Note: the PDK is modified. The flow below ran on IHP SG13G2 with a modified .lib file, in which the cells' delays, pin capacitances and power were randomly rescaled. The results are therefore not those of the original IHP SG13G2. The other PDK files (.lef, .gds, wire RC) are unchanged.

==> config.mk <==
export PLATFORM = ihp-sg13g2
export DESIGN_NAME = rand_matrix_stream
export DESIGN_NICKNAME = d
export VERILOG_FILES = /design/src/rtl/rand_matrix_pkg.sv /design/src/rtl/rand_matrix_stream_lfsr32.sv /design/src/rtl/rand_matrix_stream.sv
export SDC_FILE = /design/constraint.sdc
export NUM_CORES = 1
export LEC_CHECK = 0
export ABC_AREA = 1
export BUFFER_PORTS_ARGS = -buffer_cell sg13g2_buf_2
export CELL_PAD_IN_SITES_DETAIL_PLACEMENT = 2
export CELL_PAD_IN_SITES_GLOBAL_PLACEMENT = 2
export CORE_MARGIN = 24
export CORE_UTILIZATION = 40
export DETAILED_ROUTE_END_ITERATION = 8
export LIB_FILES = /design/modified/sg13g2_stdcell_typ_1p20V_25C.lib
export PLACE_DENSITY_LB_ADDON = 0.1
export SKIP_CTS_REPAIR_TIMING = 1
export SLEW_MARGIN = 25
export SYNTH_ARGS = -nofsm -noshare
export SYNTH_HDL_FRONTEND = slang
export SYNTH_HIERARCHICAL = 1
export SYNTH_SLANG_ARGS = --single-unit
==> constraint.sdc <==
create_clock -name clk -period 9.93 [get_ports clk]
set_input_delay 0.993 -clock clk [delete_from_list [all_inputs] [get_ports clk]]
set_output_delay 0.993 -clock clk [all_outputs]
set_load 0.02 [all_outputs]
==> src/rtl/rand_matrix_pkg.sv <==
// rand_matrix_stream shared definitions: FSM encoding,
// default LFSR seeds and feedback tap masks.
package rand_matrix_pkg;

    localparam logic [1:0] ST_IDLE = 2'd0;
    localparam logic [1:0] ST_GEN  = 2'd1;
    localparam logic [1:0] ST_DONE = 2'd2;

    localparam logic [31:0] DEF_SEED1 = 32'hACE1_ACE1;
    localparam logic [31:0] DEF_SEED2 = 32'h1234_5678;

    // A taps 31,21,1,0 ; B taps 31,27,15,0
    localparam logic [31:0] TAPS_A = 32'h8020_0003;
    localparam logic [31:0] TAPS_B = 32'h8800_8001;

endpackage

==> src/rtl/rand_matrix_stream_lfsr32.sv <==
// Free-running 32-bit Fibonacci LFSR with seed load.
// Ports: clk, rst_n, load, load_val[31:0], q = state[LO +: W].
module lfsr32
    import rand_matrix_pkg::*;
#(
    parameter logic [31:0] TAPS = TAPS_A,
    parameter logic [31:0] SEED = DEF_SEED1,
    parameter int          W    = 8,
    parameter int          LO   = 0
) (
    input  logic          clk,
    input  logic          rst_n,
    input  logic          load,
    input  logic [31:0]   load_val,
    output logic [W-1:0]  q
);

    logic [31:0] s;

    // An all-zero state would lock up, so it falls back to SEED.
    always_ff @(posedge clk or negedge rst_n) begin
        if (!rst_n) begin
            s <= SEED;
        end else if (load) begin
            s <= (load_val == '0) ? SEED : load_val;
        end else begin
            s <= {s[30:0], ^(s & TAPS)};
        end
    end

    assign q = s[LO +: W];

endmodule

==> src/rtl/rand_matrix_stream.sv <==
// Streams count matrices of dim_m x dim_n random elements in [elem_min, elem_max].
// Ports: start/abort/config/seed in; out_* valid/ready stream; busy, done, err status.
module rand_matrix_stream
    import rand_matrix_pkg::*;
#(
    parameter int          DATA_W = 8,
    parameter int          DIM_W  = 3,
    parameter int          CNT_W  = 4,
    parameter logic [31:0] SEED1  = DEF_SEED1,
    parameter logic [31:0] SEED2  = DEF_SEED2
) (
    input  logic              clk,
    input  logic              rst_n,
    input  logic              start,
    input  logic              abort,
    input  logic [DIM_W-1:0]  dim_m,
    input  logic [DIM_W-1:0]  dim_n,
    input  logic [CNT_W-1:0]  count,
    input  logic [DATA_W-1:0] elem_min,
    input  logic [DATA_W-1:0] elem_max,
    input  logic              signed_mode,
    input  logic              seed_load,
    input  logic [31:0]       seed_val,
    output logic [DATA_W-1:0] out_data,
    output logic              out_valid,
    input  logic              out_ready,
    output logic [DIM_W-1:0]  out_row,
    output logic [DIM_W-1:0]  out_col,
    output logic [CNT_W-1:0]  out_mat,
    output logic              out_last_elem,
    output logic              out_last,
    output logic              busy,
    output logic              done,
    output logic              err
);

    localparam logic [DIM_W-1:0]  D1   = DIM_W'(1);
    localparam logic [CNT_W-1:0]  C1   = CNT_W'(1);
    localparam logic [DATA_W:0]   ONE  = (DATA_W+1)'(1);
    localparam logic [DATA_W:0]   FULL = {1'b1, {DATA_W{1'b0}}};

    logic [1:0]        state;
    logic [DIM_W-1:0]  m_q, n_q;
    logic [CNT_W-1:0]  cnt_q;
    logic [DATA_W-1:0] min_q, max_q;
    logic              sgn_q;

    logic [DATA_W-1:0] a_lo, b_hi, raw;
    logic              lfsr_load;

    assign lfsr_load = seed_load && (state == ST_IDLE);

    lfsr32 #(.TAPS(TAPS_A), .SEED(SEED1), .W(DATA_W), .LO(0)) u_lfsr_a (
        .clk(clk), .rst_n(rst_n), .load(lfsr_load),
        .load_val(seed_val), .q(a_lo)
    );

    lfsr32 #(.TAPS(TAPS_B), .SEED(SEED2), .W(DATA_W), .LO(DATA_W)) u_lfsr_b (
        .clk(clk), .rst_n(rst_n), .load(lfsr_load),
        .load_val(~seed_val), .q(b_hi)
    );

    assign raw = a_lo ^ b_hi;

    // In IDLE the first element is mapped with the incoming config,
    // since it is loaded on the same edge the config is latched.
    logic [DATA_W-1:0] mn, mx, rem, mapped;
    logic              sg;
    logic [DATA_W:0]   ext_min, ext_max, rng;

    always_comb begin
        mn      = (state == ST_IDLE) ? elem_min    : min_q;
        mx      = (state == ST_IDLE) ? elem_max    : max_q;
        sg      = (state == ST_IDLE) ? signed_mode : sgn_q;
        ext_min = sg ? {mn[DATA_W-1], mn} : {1'b0, mn};
        ext_max = sg ? {mx[DATA_W-1], mx} : {1'b0, mx};
        rng     = ext_max - ext_min + ONE;
        if (rng == '0) rng = ONE;
        rem     = DATA_W'({1'b0, raw} % rng);
        mapped  = (rng == FULL) ? raw : mn + rem;
    end

    logic min_gt_max, cfg_bad;

    always_comb begin
        min_gt_max = signed_mode ? ($signed(elem_min) > $signed(elem_max))
                                 : (elem_min > elem_max);
        cfg_bad    = (dim_m == '0) || (dim_n == '0) ||
                     (count == '0) || min_gt_max;
    end

    logic col_end, row_end, mat_end;

    assign col_end       = (out_col == n_q - D1);
    assign row_end       = (out_row == m_q - D1);
    assign mat_end       = (out_mat == cnt_q - C1);
    assign out_last_elem = out_valid && col_end && row_end;
    assign out_last      = out_last_elem && mat_end;
    assign busy          = (state == ST_GEN);
    assign done          = (state == ST_DONE);

    always_ff @(posedge clk or negedge rst_n) begin
        if (!rst_n) begin
            state     <= ST_IDLE;
            m_q       <= '0;
            n_q       <= '0;
            cnt_q     <= '0;
            min_q     <= '0;
            max_q     <= '0;
            sgn_q     <= 1'b0;
            out_data  <= '0;
            out_valid <= 1'b0;
            out_row   <= '0;
            out_col   <= '0;
            out_mat   <= '0;
            err       <= 1'b0;
        end else begin
            err <= 1'b0;
            unique case (state)
                ST_IDLE: begin
                    if (start) begin
                        if (cfg_bad) begin
                            err <= 1'b1;
                        end else begin
                            m_q       <= dim_m;
                            n_q       <= dim_n;
                            cnt_q     <= count;
                            min_q     <= elem_min;
                            max_q     <= elem_max;
                            sgn_q     <= signed_mode;
                            out_row   <= '0;
                            out_col   <= '0;
                            out_mat   <= '0;
                            out_data  <= mapped;
                            out_valid <= 1'b1;
                            state     <= ST_GEN;
                        end
                    end
                end
                ST_GEN: begin
                    if (abort) begin
                        out_valid <= 1'b0;
                        state     <= ST_IDLE;
                    end else if (out_valid && out_ready) begin
                        if (out_last) begin
                            out_valid <= 1'b0;
                            state     <= ST_DONE;
                        end else begin
                            out_data <= mapped;
                            if (col_end) begin
                                out_col <= '0;
                                if (row_end) begin
                                    out_row <= '0;
                                    out_mat <= out_mat + C1;
                                end else begin
                                    out_row <= out_row + D1;
                                end
                            end else begin
                                out_col <= out_col + D1;
                            end
                        end
                    end
                end
                ST_DONE: state <= ST_IDLE;
                default: state <= ST_IDLE;
            endcase
        end
    end

endmodule

==> ihp-sg13g2_excerpts/config.mk <==
# From ihp-sg13g2/config.mk (excerpt)
# The design's config.mk overrides what is set with ?=.
export DONT_USE_CELLS += \
sg13g2_lgcp_1 \
sg13g2_sighold \
sg13g2_slgcp_1 \
sg13g2_dfrbp_2
export IO_PLACER_V ?= Metal2
export IO_PLACER_H ?= Metal3
export CORE_MARGIN ?= 17.5
export PLACE_DENSITY ?= 0.65
export MIN_ROUTING_LAYER    ?= Metal2
export MAX_ROUTING_LAYER    ?= Metal5
==> ihp-sg13g2_excerpts/tech.lef <==
# From ihp-sg13g2/lef/sg13g2_tech.lef (excerpt)
LAYER Metal2
  TYPE ROUTING ;
  DIRECTION VERTICAL ;
  PITCH 0.48 ;
  WIDTH 0.20 ;
END Metal2
LAYER Metal3
  TYPE ROUTING ;
  DIRECTION HORIZONTAL ;
  PITCH 0.42 ;
  WIDTH 0.20 ;
END Metal3
LAYER Metal4
  TYPE ROUTING ;
  DIRECTION VERTICAL ;
  PITCH 0.48 ;
  WIDTH 0.20 ;
END Metal4
LAYER Metal5
  TYPE ROUTING ;
  DIRECTION HORIZONTAL ;
  PITCH 0.42 ;
  WIDTH 0.20 ;
END Metal5
# From ihp-sg13g2/lef/sg13g2_stdcell.lef (excerpt)
SITE CoreSite
  CLASS CORE ;
  SIZE 0.48 BY 3.78 ;
END CoreSite
==> ihp-sg13g2_excerpts/setRC.tcl <==
# From ihp-sg13g2/setRC.tcl (excerpt)
# kohm/um and pF/um, for estimates until the routed wires are extracted.
set_layer_rc -layer Metal2 -resistance 2.53519E-03 -capacitance 1.69121E-04
set_layer_rc -layer Metal3 -resistance 1.54329E-03 -capacitance 1.82832E-04
set_layer_rc -layer Metal4 -resistance 6.31424E-04 -capacitance 1.66454E-04
set_layer_rc -layer Metal5 -resistance 6.84051E-04 -capacitance 8.57431E-05
set_wire_rc -signal -resistance 2.07259E-03 -capacitance 1.73072E-04
set_wire_rc -clock -resistance 2.48603E-03 -capacitance 1.44812E-04
==> ihp-sg13g2_excerpts/modified/cells.lib <==
/* modified .lib: these are not the original PDK's values */
/* An excerpt, not the whole library; the values are the modified ones that the flow read. Cells:
   for some kinds of gate, the type with the most total area after synthesis of run 1. It also
   covers part of the worst setup path after layout of run 1. Delay tables are given for some arcs
   of that path, cut to the rows and columns near its slews and loads. Further tables are examples,
   with their first few index points only. Everything else is left out. */
/* /design/modified/sg13g2_stdcell_typ_1p20V_25C.lib (modified) */
library (sg13g2_stdcell_typ_1p20V_25C) {
  delay_model : table_lookup;
  capacitive_load_unit (1,pf);
  leakage_power_unit : "1pW";
  time_unit : "1ns";
  voltage_unit : "1V";
  nom_voltage : 1.2;
  power_lut_template (POWER_7x7ds1) {
    variable_1 : input_transition_time;
    variable_2 : total_output_net_capacitance;
  }
  lu_table_template (TIMING_DELAY_7x7ds1) {
    variable_1 : input_net_transition;
    variable_2 : total_output_net_capacitance;
  }
  power_lut_template (passive_POWER_7x1ds1) {
    variable_1 : input_transition_time;
  }
  cell (sg13g2_a21oi_1) {
    area : 9.072;
    cell_leakage_power : 151.11;
    pin (Y) {
      direction : "output";
      function : "!((A1*A2)+B1)";
      timing () {
        related_pin : "A1";
        timing_sense : negative_unate;
        timing_type : combinational;
        cell_fall (TIMING_DELAY_7x7ds1) {
          index_1 ("0.0186, 0.0966");
          index_2 ("0.001, 0.0234");
          values ( \
            "0.027641, 0.0939939", \
            "0.0480428, 0.123401" \
          );
        }
      }
    }
    pin (A1) {
      direction : "input";
      capacitance : 0.00331531;
    }
    pin (A2) {
      direction : "input";
      capacitance : 0.00335444;
    }
    pin (B1) {
      direction : "input";
      capacitance : 0.00316612;
    }
  }
  cell (sg13g2_and3_1) {
    area : 12.7008;
    cell_leakage_power : 136.396;
    pin (X) {
      direction : "output";
      function : "(A*B*C)";
      timing () {
        related_pin : "A";
        timing_sense : positive_unate;
        timing_type : combinational;
        cell_rise (TIMING_DELAY_7x7ds1) {
          index_1 ("0.0186, 0.0966, 0.174");
          index_2 ("0.001, 0.0234, 0.039");
          values ( \
            "0.0872034, 0.160543, 0.203187", \
            "0.118049, 0.191883, 0.234807", \
            "0.140504, 0.215827, 0.258772" \
          );
        }
      }
    }
    pin (A) {
      direction : "input";
      capacitance : 0.00294144;
    }
    pin (B) {
      direction : "input";
      capacitance : 0.00291672;
    }
    pin (C) {
      direction : "input";
      capacitance : 0.00292608;
    }
  }
  cell (sg13g2_buf_1) {
    area : 7.2576;
    cell_leakage_power : 84.9441;
    pin (X) {
      direction : "output";
      function : "A";
    }
    pin (A) {
      direction : "input";
      capacitance : 0.00239919;
    }
  }
  cell (sg13g2_buf_2) {
    area : 9.072;
    pin (X) {
      direction : "output";
      function : "A";
      timing () {
        related_pin : "A";
        timing_sense : positive_unate;
        timing_type : combinational;
        cell_rise (TIMING_DELAY_7x7ds1) {
          index_1 ("0.0186, 0.0966");
          index_2 ("0.001, 0.0468, 0.078");
          values ( \
            "0.0437333, 0.0984376, 0.132574", \
            "0.0729366, 0.128484, 0.162583" \
          );
        }
      }
    }
    pin (A) {
      direction : "input";
      capacitance : 0.00277642;
    }
  }
  cell (sg13g2_dfrbpq_1) {
    area : 48.9888;
    cell_leakage_power : 311.415;
    pin (Q) {
      direction : "output";
      function : "IQ";
      timing () {
        related_pin : "CLK";
        timing_sense : non_unate;
        timing_type : rising_edge;
        cell_rise (TIMING_DELAY_7x7ds1) {
          index_1 ("0.0186, 0.0966");
          index_2 ("0.001, 0.0234");
          values ( \
            "0.157875, 0.223772", \
            "0.195822, 0.262299" \
          );
        }
      }
    }
    pin (CLK) {
      direction : "input";
      capacitance : 0.00365598;
      internal_power () {
        rise_power (passive_POWER_7x1ds1) {
          index_1 ("0.0186, 0.0966");
          values ( \
            "0.0130352, 0.0125794" \
          );
        }
      }
    }
    pin (D) {
      direction : "input";
      capacitance : 0.0018739;
    }
    pin (RESET_B) {
      direction : "input";
      capacitance : 0.00671439;
    }
    ff (IQ,IQN) {
      clear : "RESET_B'";
      clocked_on : "CLK";
      next_state : "D";
    }
  }
  cell (sg13g2_inv_1) {
    area : 5.4432;
    cell_leakage_power : 74.3438;
    pin (Y) {
      direction : "output";
      function : "!(A)";
      timing () {
        related_pin : "A";
        timing_sense : negative_unate;
        timing_type : combinational;
        cell_fall (TIMING_DELAY_7x7ds1) {
          index_1 ("0.0186, 0.0966, 0.174");
          index_2 ("0.001, 0.0234, 0.039");
          values ( \
            "0.0161059, 0.05844, 0.0863525", \
            "0.0321442, 0.0954585, 0.12594", \
            "0.0408295, 0.123035, 0.158899" \
          );
        }
      }
    }
    pin (A) {
      direction : "input";
      capacitance : 0.0042725;
    }
  }
  cell (sg13g2_mux2_1) {
    area : 18.144;
    cell_leakage_power : 169.974;
    pin (X) {
      direction : "output";
      function : "(!S*A0)+(S*A1)";
      timing () {
        related_pin : "A0";
        timing_sense : positive_unate;
        timing_type : combinational;
        cell_rise (TIMING_DELAY_7x7ds1) {
          index_1 ("0.0186, 0.0966");
          index_2 ("0.001, 0.0234");
          values ( \
            "0.0451022, 0.0854183", \
            "0.0653764, 0.105882" \
          );
        }
      }
    }
    pin (A0) {
      direction : "input";
      capacitance : 0.00375374;
    }
    pin (A1) {
      direction : "input";
      capacitance : 0.00389422;
    }
    pin (S) {
      direction : "input";
      capacitance : 0.00681792;
    }
  }
  cell (sg13g2_nand2_1) {
    area : 7.2576;
    cell_leakage_power : 52.8096;
    pin (Y) {
      direction : "output";
      function : "!(A*B)";
      timing () {
        related_pin : "A";
        timing_sense : negative_unate;
        timing_type : combinational;
        cell_rise (TIMING_DELAY_7x7ds1) {
          index_1 ("0.0186, 0.0966");
          index_2 ("0.001, 0.0234");
          values ( \
            "0.0174929, 0.0668824", \
            "0.0336533, 0.099725" \
          );
        }
      }
      internal_power () {
        related_pin : "B";
        rise_power (POWER_7x7ds1) {
          index_1 ("0.0186, 0.0966, 0.174");
          index_2 ("0.001, 0.0234, 0.039");
          values ( \
            "0.00326086, 0.00350749, 0.00346623", \
            "0.00300584, 0.00327993, 0.00328862", \
            "0.00320032, 0.00317684, 0.00323887" \
          );
        }
      }
    }
    pin (A) {
      direction : "input";
      capacitance : 0.00320338;
    }
    pin (B) {
      direction : "input";
      capacitance : 0.00330571;
    }
  }
  cell (sg13g2_nor2_2) {
    area : 10.8864;
    cell_leakage_power : 99.5166;
    pin (Y) {
      direction : "output";
      function : "!(A+B)";
      timing () {
        related_pin : "A";
        timing_sense : negative_unate;
        timing_type : combinational;
        cell_rise (TIMING_DELAY_7x7ds1) {
          index_1 ("0.0186, 0.0966, 0.174");
          index_2 ("0.001, 0.0234, 0.039");
          values ( \
            "0.0413643, 0.111513, 0.159138", \
            "0.0658645, 0.143743, 0.192204", \
            "0.0783199, 0.168767, 0.220054" \
          );
        }
      }
    }
    pin (A) {
      direction : "input";
      capacitance : 0.00783448;
    }
    pin (B) {
      direction : "input";
      capacitance : 0.00756583;
    }
  }
  cell (sg13g2_o21ai_1) {
    area : 9.072;
    cell_leakage_power : 78.5168;
    pin (Y) {
      direction : "output";
      function : "!((A1+A2)*B1)";
      timing () {
        related_pin : "A1";
        timing_sense : negative_unate;
        timing_type : combinational;
        cell_rise (TIMING_DELAY_7x7ds1) {
          index_1 ("0.0186, 0.0966");
          index_2 ("0.001, 0.0234, 0.039");
          values ( \
            "0.0367628, 0.122995, 0.182041", \
            "0.0524416, 0.140818, 0.20002" \
          );
        }
      }
      internal_power () {
        related_pin : "B1";
        rise_power (POWER_7x7ds1) {
          index_1 ("0.0186, 0.0966, 0.174");
          index_2 ("0.001, 0.0234");
          values ( \
            "0.00172614, 0.00224959", \
            "0.00156982, 0.00200902", \
            "0.00172095, 0.00186158" \
          );
        }
      }
    }
    pin (A1) {
      direction : "input";
      capacitance : 0.00340527;
    }
    pin (A2) {
      direction : "input";
      capacitance : 0.00337401;
    }
    pin (B1) {
      direction : "input";
      capacitance : 0.00324173;
    }
  }
  cell (sg13g2_or2_1) {
    area : 9.072;
    cell_leakage_power : 128.682;
    pin (X) {
      direction : "output";
      function : "(A+B)";
      timing () {
        related_pin : "A";
        timing_sense : positive_unate;
        timing_type : combinational;
        cell_rise (TIMING_DELAY_7x7ds1) {
          index_1 ("0.0186, 0.0966");
          index_2 ("0.001, 0.0234, 0.039");
          values ( \
            "0.040584, 0.0880855, 0.119357", \
            "0.0673419, 0.11522, 0.14653" \
          );
        }
      }
    }
    pin (A) {
      direction : "input";
      capacitance : 0.00348094;
    }
    pin (B) {
      direction : "input";
      capacitance : 0.00323894;
    }
  }
  cell (sg13g2_xnor2_1) {
    area : 14.5152;
    cell_leakage_power : 185.029;
    pin (Y) {
      direction : "output";
      function : "!(A^B)";
      timing () {
        related_pin : "A";
        timing_sense : non_unate;
        timing_type : combinational;
        cell_rise (TIMING_DELAY_7x7ds1) {
          index_1 ("0.0186, 0.0966, 0.174");
          index_2 ("0.001, 0.0234");
          values ( \
            "0.0527642, 0.180823", \
            "0.0794797, 0.212026", \
            "0.0960758, 0.238976" \
          );
        }
      }
    }
    pin (A) {
      direction : "input";
      capacitance : 0.00550935;
    }
    pin (B) {
      direction : "input";
      capacitance : 0.00498654;
    }
  }
}
The following results are with the modified .lib, not the original.
### Cells and area after synthesis of run 1, for the excerpt's cell types

Instances and area
* dfrbpq_1: number 113, area 5535.7 um^2
* nand2_1: number 240, area 1741.8 um^2
* o21ai_1: number 189, area 1714.6 um^2
* inv_1: number 192, area 1045.1 um^2
* xnor2_1: number 48, area 696.7 um^2
* a21oi_1: number 43, area 390.1 um^2
* mux2_1: number 21, area 381.0 um^2
* nor2_2: number 35, area 381.0 um^2
* buf_1: number 28, area 203.2 um^2
* buf_2: number 7, area 63.5 um^2
* and3_1: number 2, area 25.4 um^2
* or2_1: number 2, area 18.1 um^2
* other types (20): number 229, area 2387.7 um^2
* all cells: number 1149, area 14584.1 um^2

### Slew, load and delay along the final worst setup path of run 1

With extracted wires. A load is pins plus wire; the timer also models wire resistance, so a delay can differ from the table's value at that load.

* path type: input port to flip-flop
* input arrival: 0.9930 ns

Arc by arc
* buf_2: arc A to X, edges rise to rise, input wire delay 0.0001 ns, slew at the input 0.0001 ns, fanout 2, load 0.0109 pF, cell delay 0.0485 ns
* inv_1: arc A to Y, edges rise to fall, input wire delay 0.0001 ns, slew at the input 0.0251 ns, fanout 3, load 0.0158 pF, cell delay 0.0464 ns
* o21ai_1: arc A1 to Y, edges fall to rise, input wire delay 0.0002 ns, slew at the input 0.0439 ns, fanout 4, load 0.0271 pF, cell delay 0.1426 ns
* inv_1: arc A to Y, edges rise to fall, input wire delay 0.0004 ns, slew at the input 0.1604 ns, fanout 1, load 0.0071 pF, cell delay 0.0608 ns
* nand2_2: arc A to Y, edges fall to rise, input wire delay 0.0001 ns, slew at the input 0.0420 ns, fanout 4, load 0.0180 pF, cell delay 0.0410 ns
* nand2_1: arc A to Y, edges rise to fall, input wire delay 0.0002 ns, slew at the input 0.0388 ns, fanout 1, load 0.0054 pF, cell delay 0.0429 ns
* nand2_1: arc A to Y, edges fall to rise, input wire delay 0.0001 ns, slew at the input 0.0346 ns, fanout 2, load 0.0091 pF, cell delay 0.0399 ns
* nand2_1: arc A to Y, edges rise to fall, input wire delay 0.0001 ns, slew at the input 0.0450 ns, fanout 2, load 0.0132 pF, cell delay 0.0711 ns
* o21ai_1: arc A1 to Y, edges fall to rise, input wire delay 0.0001 ns, slew at the input 0.0674 ns, fanout 1, load 0.0060 pF, cell delay 0.0663 ns
* a21oi_1: arc A1 to Y, edges rise to fall, input wire delay 0.0001 ns, slew at the input 0.0529 ns, fanout 1, load 0.0114 pF, cell delay 0.0692 ns
* o21ai_1: arc A2 to Y, edges fall to rise, input wire delay 0.0002 ns, slew at the input 0.0603 ns, fanout 1, load 0.0055 pF, cell delay 0.0587 ns
* a21oi_1: arc A1 to Y, edges rise to fall, input wire delay 0.0001 ns, slew at the input 0.0512 ns, fanout 2, load 0.0128 pF, cell delay 0.0731 ns
* [46 not listed]
* nand2_1: arc A to Y, edges rise to fall, input wire delay 0.0002 ns, slew at the input 0.0609 ns, fanout 2, load 0.0140 pF, cell delay 0.0792 ns
* a21oi_2: arc A1 to Y, edges fall to rise, input wire delay 0.0002 ns, slew at the input 0.0740 ns, fanout 2, load 0.0139 pF, cell delay 0.0700 ns
* inv_2: arc A to Y, edges rise to fall, input wire delay 0.0001 ns, slew at the input 0.0613 ns, fanout 2, load 0.0096 pF, cell delay 0.0321 ns
* o21ai_1: arc B1 to Y, edges fall to rise, input wire delay 0.0000 ns, slew at the input 0.0219 ns, fanout 2, load 0.0104 pF, cell delay 0.0330 ns
* a21oi_1: arc A1 to Y, edges rise to fall, input wire delay 0.0001 ns, slew at the input 0.0756 ns, fanout 1, load 0.0044 pF, cell delay 0.0537 ns
* o21ai_1: arc A2 to Y, edges fall to rise, input wire delay 0.0000 ns, slew at the input 0.0380 ns, fanout 2, load 0.0128 pF, cell delay 0.0824 ns
* a21oi_1: arc A1 to Y, edges rise to fall, input wire delay 0.0002 ns, slew at the input 0.0869 ns, fanout 1, load 0.0054 pF, cell delay 0.0602 ns
* o21ai_1: arc A2 to Y, edges fall to rise, input wire delay 0.0001 ns, slew at the input 0.0456 ns, fanout 2, load 0.0116 pF, cell delay 0.0795 ns
* nand2_1: arc A to Y, edges rise to fall, input wire delay 0.0001 ns, slew at the input 0.0804 ns, fanout 1, load 0.0037 pF, cell delay 0.0471 ns
* nand3_1: arc A to Y, edges fall to rise, input wire delay 0.0000 ns, slew at the input 0.0336 ns, fanout 1, load 0.0051 pF, cell delay 0.0328 ns
* a21oi_1: arc A2 to Y, edges rise to fall, input wire delay 0.0000 ns, slew at the input 0.0384 ns, fanout 1, load 0.0037 pF, cell delay 0.0438 ns
* o21ai_1: arc A2 to Y, edges fall to rise, input wire delay 0.0000 ns, slew at the input 0.0378 ns, fanout 1, load 0.0037 pF, cell delay 0.0467 ns

* data arrival time: 6.5505 ns
* data required time: 10.0855 ns
* slack: 3.5350 ns

The following results are with the modified .lib, not the original.
==> flow_summary.toml, run 1 <==
[outcome]
outcome = "complete, but fails checks"
violations = "max-fanout violations"

[synthesis]
synth_top_cell_by_area = "dfrbpq_1"
yosysMostFrequentCell = "nand2_1"
synth_area_per_cell_um2 = 12.7
synth_cell_types = 32
netlist_instances = 1149
synth_fp_nets = 1214
synthTopCellsByCount = "nand2_1 (240), inv_1 (192), o21ai_1 (189)"
yosysSeqAreaShare_pct = 38.0
synth_top_area_share_pct = 38.0
yosys_warnings = 5
synth_ff_type = "dfrbpq_1"
ys_top_cells_by_area = "dfrbpq_1 (38%), nand2_1 (12%), o21ai_1 (12%), inv_1 (7.2%), xnor2_1 (4.8%)"
synth-seq-cells = 113
syn-cell-area_um2 = 14600

[worst_setup_path]
crit_path_end_kind = "flip-flop"
start_kind = "primary input"
arrival_ns = 6.55
path_common_cell = "o21ai_1"
r2r-start = "state[1]"
crit_path_top_delay_cell = "xnor2_1"
crit_path_start = "elem_min[3]"
crit_required_ns = 10.09
critPathKind = "in -> reg"
critPathMaxStageDelay_ns = 0.17
crit_fanout = 8

[sta]
drv_fanout = 1
period_needed_ns = 6.40
skew_ns = 0.0200
maxSlewHeadroom_pct = 76.4
finalHoldViolations = 0
setup_slack_ns = 3.54
fmax_mhz = 156
grt_setup_unrepaired = "false"
max_slew.worst_pin.slew_ns = 0.593
finalMaxSlewViolations = 0
post-route-period-util_pct = 64.4
tns_ns = 0
report.final.setup_viol = 0

[layout]
syn_to_final_growth_pct = 16.3
diodes = 0
fin_area_um2 = 17000
final_util_pct = 48.1
nNetsFinal = 1361
drive_gt1_share_pct = 17.4

[global_routing]
grt_pass1_wl_mm = 60.5
grt_usage_pct = 9.08
use_metal2_pct = 23.6
grt_overflow_total = 0
grt_max_degree = 17
grt_pass1_vias = 8515
grt_antenna_before_repair = 0
grt_util_metal3_pct = 13.7
busiest_layer = "Metal2"
grt.metal4_usage_pct = 0.158

[cts]
root_buffer = "buf_8"
cts_tree = "built"
max-clock-path-buffers = 3
cts_buffers = 49
htreeDepth = 5
clk_pin_slew_worst_paths_ns = 0.02
clk_latency_ns = 0.29
cts_num_sinks = 113

[die]
die_w_um = 239
well_tap_count = 0
start_util_pct = 41.3
core_um2 = 35300
die-height_um = 239
ioPinCount = 89
die_area_um2 = 57100
rows = 49

[min_path]
min-delay-start = "u_lfsr_a/s[29]"
min-delay-path-class = "reg -> reg"

[placed_design]
port_buffers = 88
gp_congestion = 0.529
pre_cts_slack_ns = 3.33
post-dp-hpwl_mm = 29.2
post_dp_cell_area_um2 = 15200

[detailed_routing]
wl_mm = 39.0
wl_per_cell_um = 29.8
vias_per_cell = 5.87
drtPass1Iterations = 4
drc_errors = 0
vias = 7678
ant_nets = 0
drtIter0Drc = 365

[job]
cap_viol_max_count = 0
## registers in the layout, summed over array words and instances (netlist names)
signal	cells
max_q	8
m_q	3
out_col	3
err	1
state	2
min_q	8
out_row	3
cnt_q	4
n_q	3
out_mat	4
out_valid	1
u_lfsr_b/s	32
u_lfsr_a/s	32
sgn_q	1
out_data	8
## kinds of logic after synthesis
| group | count (synthesis) | share of synthesized area (%) |
|---|---|---|
| AND/OR/NAND/NOR | 458 | 26.1 |
| buffers and inverters | 248 | 11.3 |
| AO/OA/AOI/OAI | 244 | 15.5 |
| flip-flops | 113 | 38.0 |
| XOR/XNOR | 65 | 6.47 |
| multiplexers | 21 | 2.61 |
## routing by layer
| metal | routed length (µm) | vias up |
|---|---|---|
| Metal1 | - | 4002 |
| Metal2 | 22000 | 3573 |
| Metal4 | 811 | 5 |
| Metal3 | 16200 | 98 |
| Metal5 | 33 | - |
## critical path: cells and delay by family
family	cells	cell delay [ns]
AOI/OAI and AO/OA	31	2.37
and+or+nand+nor	23	1.59
buffers and inverters	11	0.87
xor gates and xnor gates	5	0.70
## cells in the final DEF, fill, tap and decap left out
cell type,instances
a21o_1,3
and3_1,2
nor2_2,35
a21oi_2,6
buf_2,88
a221oi_1,1
inv_2,7
dfrbpq_1,113
nand2b_1,54
buf_1,57
nand3_1,29
a22oi_1,2
nand2_1,240
or2_1,2
buf_4,15
xor2_1,17
nor2_1,41
or3_1,1
nor2b_1,1
buf_8,33
nand3b_1,3
a21oi_1,43
o21ai_1,189
nand2_2,28
xnor2_1,48
inv_1,192
mux2_1,21
nor3_1,7
and2_1,1
nor4_1,2
buf_16,16
nand4_1,12
## worst paths after layout
check	cells after the start	to	slack (ns)
hold reg to reg	1	u_lfsr_a/s[30]	0.23
hold / removal	1	u_lfsr_a/s[30]	0.23
min in group asynchronous	1	u_lfsr_a/s[21]	0.92
max in group asynchronous	4	u_lfsr_b/s[1]	8.28
setup / recovery	70	out_data[7]	3.54
setup reg to reg	73	out_data[7]	3.69
## final cells by class
| cell class | count | area (µm²) |
|---|---|---|
| clock buffers | 64 | 1720 |
| fillers | 2436 | 18300 |
| inverters | 199 | 1100 |
| multi-input cells | 788 | 7400 |
| flip-flops and latches | 113 | 5540 |
| repair buffers | 145 | 1210 |
## per-stage QoR
step	cells	hold slack [ns]
after floorplan	1149	0.218
after global placement	1245	0.222
after detailed placement	1245	0.224
after CTS	1309	0.230
after global routing	1309	0.228
final	1309	0.228
Power of run 1 is left out: the tool's default activity adds up to more than one toggle a clock period on the data nets, which glitch-free logic cannot reach.
==> run 2: changes to the inputs <==
- ABC_AREA: 1 -> 0
- clock period: 9.93 -> 6.3 ns (I/O delays scaled with it)
The following results are with the modified .lib, not the original.
==> flow_summary.toml, run 2 <==
[worst_setup_path]
crit_path_end_kind = "flip-flop"
r2r-start = "state[0]"
rr_endpoint = "out_data[5]"
rrSetupSlack_ns = 0.39
crit_required_ns = 6.45
start_kind = "flip-flop"
path_common_cell = "a221oi_1"
path_buf_inv = 6
critPathKind = "reg -> reg"
crit_path_top_delay_cell = "dfrbpq_1"
cp_top_family = "simple AND/OR/NAND/NOR gates"
worstSetupEndpoint = "out_data[5]"
crit_path_start = "state[0]"
r2r_cells = 39
crit_fanout = 8
critPathMaxStageDelay_ns = 0.26
crit_cells = 39
arrival_ns = 6.05

[die]
rows = 54
die_w_um = 258
core_um2 = 42800
die-height_um = 258
die_area_um2 = 66700
start_util_pct = 41.3
ioPinCount = 89
well_tap_count = 0

[cts]
clk_pin_slew_worst_paths_ns = 0.02
cts_buffers = 49
clk_latency_ns = 0.30
max-clock-path-buffers = 3
root_buffer = "buf_8"
htreeDepth = 5
cts_num_sinks = 113
cts_tree = "built"

[synthesis]
ys_top_cells_by_area = "dfrbpq_1 (31%), mux2_1 (9.6%), o21ai_1 (6.7%), xnor2_1 (5.8%), nor2_1 (4.3%)"
synth_area_per_cell_um2 = 13.8
synth_top_area_share_pct = 31.3
synth_fp_nets = 1344
yosys_warnings = 5
yosysSeqAreaShare_pct = 31.3
syn-cell-area_um2 = 17700
synth_ff_type = "dfrbpq_1"
netlist_instances = 1279
synth_cell_types = 39
synthTopCellsByCount = "o21ai_1 (130), dfrbpq_1 (113), nor2_1 (105)"
synth_top_cell_by_area = "dfrbpq_1"
synth-seq-cells = 113
yosysMostFrequentCell = "o21ai_1"

[detailed_routing]
wl_per_cell_um = 34.3
wl_metal2_mm = 27.0
drtIter0Drc = 449
drtPass1Iterations = 4
wl_mm = 49.3
ant_nets = 0
vias = 9476
vias_per_cell = 6.60
dr_wl_metal3_mm = 21.6
wl_metal4_um = 577
drc_errors = 0

[layout]
drive_gt1_share_pct = 13.9
nNetsFinal = 1488
stdcell_count = 1436
syn_to_final_growth_pct = 13.9
largestRegisters = "u_lfsr_a/s x32, u_lfsr_b/s x32"
mostFrequentLayoutCell = "o21ai_1"
diodes = 0
layout_common_cells = "o21ai_1 (130), dfrbpq_1 (113), nor2_1 (105)"

[global_routing]
grt_overflow_total = 0
grt_max_degree = 17
grt_pass1_wl_mm = 75.0
grt_pass1_vias = 10400
grt_usage_pct = 9.77
grt_antenna_before_repair = 0

[placed_design]
place_inst = 1348
port_buffers = 88
post-dp-hpwl_mm = 38.5
gp_congestion = 0.549
pre_cts_slack_ns = -0.124

[outcome]
outcome = "complete, but fails checks"
violations = "max-fanout violations"

[sta]
setup_slack_ns = 0.393
fmax_mhz = 169
period_needed_ns = 5.91
drv_fanout = 1
post-route-period-util_pct = 93.8
report.final.setup_viol = 0
finalHoldViolations = 0
finalMaxSlewViolations = 0
hold_ws_ns = 0.229
maxSlewHeadroom_pct = 82.2
max_slew.worst_pin.slew_ns = 0.447
skew_ns = 0.0296
tns_ns = 0

[job]
cap_viol_max_count = 0

[min_path]
min_path_cells = 1
min-delay-path-class = "reg -> reg"
-- run 2: per-layer routing --
layer	up-vias	track usage, %	share of wire (%)
Metal3	93	15.6	44
Metal1	4810	-	-
Metal2	4570	24.4	55
Metal4	3	0	1.2
Metal5	-	0	0.032
-- run 2: cell type report --
class | instances | area [µm²]
clock buffer | 64 | 1720
fill | 2846 | 22700
inverter | 66 | 359
multi-input combinational | 1000 | 10900
sequential | 113 | 5540
timing repair buffer | 193 | 1580
-- run 2: logic make-up after synthesis --
logic type | share of synthesized area, %
xor+xnor | 8.21
mux | 9.76
simple gates | 27.1
buf+inv | 6.89
flops | 31.3
compound gates | 16.7
-- run 2: worst min-delay path by stage --
| stage | start | endpoint | slack, ns |
|---|---|---|---|
| 6_report | u_lfsr_b/s[24] | u_lfsr_b/s[25] | 0.23 |
| 5_1_grt | u_lfsr_b/s[24] | u_lfsr_b/s[25] | 0.23 |
| 4_1_cts | u_lfsr_b/s[24] | u_lfsr_b/s[25] | 0.23 |
| 3_5_place_dp | u_lfsr_b/s[24] | u_lfsr_b/s[25] | 0.22 |
| 3_3_place_gp | u_lfsr_b/s[24] | u_lfsr_b/s[25] | 0.22 |
| 2_1_floorplan | u_lfsr_a/s[9] | u_lfsr_a/s[10] | 0.22 |
-- run 2: worst register-to-register path: cells and delay by family (launching register included) --
kind	cells	stage delay (ns)
AND/OR/NAND/NOR	13	2.13
XOR/XNOR	5	0.91
AO/OA/AOI/OAI	12	1.33
buffers and inverters	6	0.75
multiplexers	3	0.38
flip-flops	1	0.26
-- run 2: per-stage QoR --
step / util, % / cell area, µm²
6_report: 47.1 / 20100
5_1_grt: 47.1 / 20100
4_1_cts: 46.6 / 19900
3_5_place_dp: 42.5 / 18200
3_3_place_gp: 42.5 / 18200
2_1_floorplan: - / 17700
Power of run 2 is left out for the same reason.
==> run 3: changes to the inputs <==
- SYNTH_HIERARCHICAL: 1 -> default
The following results are with the modified .lib, not the original.
==> flow_summary.toml, run 3 <==
[die]
core_um2 = 41100
rows = 53
start_util_pct = 41.1
die_w_um = 253
well_tap_count = 0
die_area_um2 = 64200
ioPinCount = 89
die-height_um = 253

[sta]
drv_fanout = 1
finalMaxSlewViolations = 0
post-route-period-util_pct = 95.3
fmax_mhz = 167
finalHoldViolations = 0
setup_slack_ns = 0.297
max_slew.worst_pin.slew_ns = 0.479
report.final.setup_viol = 0
skew_ns = 0.0125
period_needed_ns = 6.00
hold_ws_ns = 0.238
maxSlewHeadroom_pct = 80.9

[global_routing]
grt_overflow_total = 0
grt_pass1_wl_mm = 73.7
grt_antenna_before_repair = 0
grt_usage_pct = 9.72
grt_pass1_vias = 10300
grt_max_degree = 17

[placed_design]
post-dp-hpwl_mm = 36.2
pre_cts_slack_ns = -0.328
port_buffers = 88
gp_congestion = 0.510

[synthesis]
synth_compound_area_share_pct = 17.8
synthTopCellsByCount = "dfrbpq_1 (113), o21ai_1 (111), nor2_1 (107)"
synth_xor_area_share_pct = 9.12
synth_mux_area_share_pct = 6.13
synth_top_area_share_pct = 32.8
ys_top_cells_by_area = "dfrbpq_1 (33%), xnor2_1 (6.7%), mux2_1 (6.1%), o21ai_1 (6.0%), a21oi_1 (4.9%)"
synth_cell_types = 37
synth_fp_nets = 1275
synth_top_cell_by_area = "dfrbpq_1"
yosysSeqAreaShare_pct = 32.8
synthSimpleGateAreaFrac_pct = 28.5
yosysMostFrequentCell = "dfrbpq_1"
synth_comb_area_leader = "simple AND/OR/NAND/NOR gates"
synth_ff_type = "dfrbpq_1"
syn-cell-area_um2 = 16900
yosys_warnings = 1
synth_area_per_cell_um2 = 13.9
synth-seq-cells = 113
netlist_instances = 1210

[worst_setup_path]
critPathMaxStageDelay_ns = 0.26
crit_path_end_kind = "flip-flop"
crit_fanout = 8
crit_path_top_delay_cell = "nor4_2"
arrival_ns = 6.18
critPathKind = "in -> reg"
start_kind = "primary input"
path_common_cell = "a221oi_1"
crit_required_ns = 6.48

[detailed_routing]
wl_mm = 47.8
drtPass1Iterations = 4
vias = 9491
wl_per_cell_um = 34.0
ant_nets = 0
drtIter0Drc = 506
vias_per_cell = 6.76
drc_errors = 0

[layout]
nNetsFinal = 1457
syn_to_final_growth_pct = 16.5
mostFrequentLayoutCell = "buf_1"
largestRegisters = "u_lfsr_a.s x32, u_lfsr_b.s x32"
fillers = 2722
final_util_pct = 47.9
drive_gt1_share_pct = 14.5
layout_common_cells = "buf_1 (126), dfrbpq_1 (113), o21ai_1 (111)"
diodes = 0

[cts]
htreeDepth = 5
clk_pin_slew_worst_paths_ns = 0.02
max-clock-path-buffers = 3
clk_latency_ns = 0.29
cts_num_sinks = 113
cts_buffers = 49
cts_tree = "built"
root_buffer = "buf_8"

[outcome]
violations = "max-fanout violations"
outcome = "complete, but fails checks"

[min_path]
min-delay-path-class = "reg -> reg"

[job]
cap_viol_max_count = 0
run 3: cell types whose count changed after synthesis, sizes merged, moves of 16 or more:
cell / change
a21oi: +23
a22oi: +16
nor2b: -25
nand2: +17
nor3: +16
mux2: -38
nand2b: -32
inv: -38
o21ai: -19
run 3: kinds of logic after synthesis:
kind of cell,Yosys count
AND/OR/NAND/NOR,522
AO/OA/AOI/OAI,294
buffers and inverters,118
flip-flops,113
XOR/XNOR,106
multiplexers,57
run 3: per-stage QoR:
step	cells	cell area (µm²)	setup TNS, ns
after floorplan	1210	16900	0
after global placement	1322	17700	-0.00420
after detailed placement	1322	17700	-1.04
after CTS	1386	19400	-0.0467
after global routing	1405	19700	-0.163
final	1405	19700	0
run 3: final timing paths:
path,startpoint,end,slack [ns],depth (start not counted)
max,elem_min[2],out_data[6],0.30,42
min reg2reg,u_lfsr_b.s[17],u_lfsr_b.s[18],0.24,1
max reg2reg,min_q[1],out_data[6],0.37,40
min,u_lfsr_b.s[17],u_lfsr_b.s[18],0.24,1
max in group asynchronous,rst_n,out_data[6],4.89,5
min in group asynchronous,rst_n,u_lfsr_b.s[18],0.56,1
run 3: cell type report:
cell class	instances	area, µm²	share of cell area (%)
flip-flops and latches	113	5540	28.2
inverters	28	154	0.784
multi-input cells	979	10500	53.3
clock buffers	64	1720	8.76
repair buffers	221	1780	9.03
run 3: routing by layer:
metal	up-vias	GRT usage (%)	routed length (µm)
Metal3	171	14.6	20300
Metal5	-	0	0
Metal2	4591	25.3	26500
Metal1	4729	-	-
Metal4	0	0.0335	983
run 3: critical path, delay by kind of cell:
kind            cells  cell delay [ns]
mux                 1             0.06
buf+inv             7             0.67
compound gates     15             1.53
xor+xnor            4             0.56
simple gates       15             2.73
Power of run 3 is left out for the same reason.
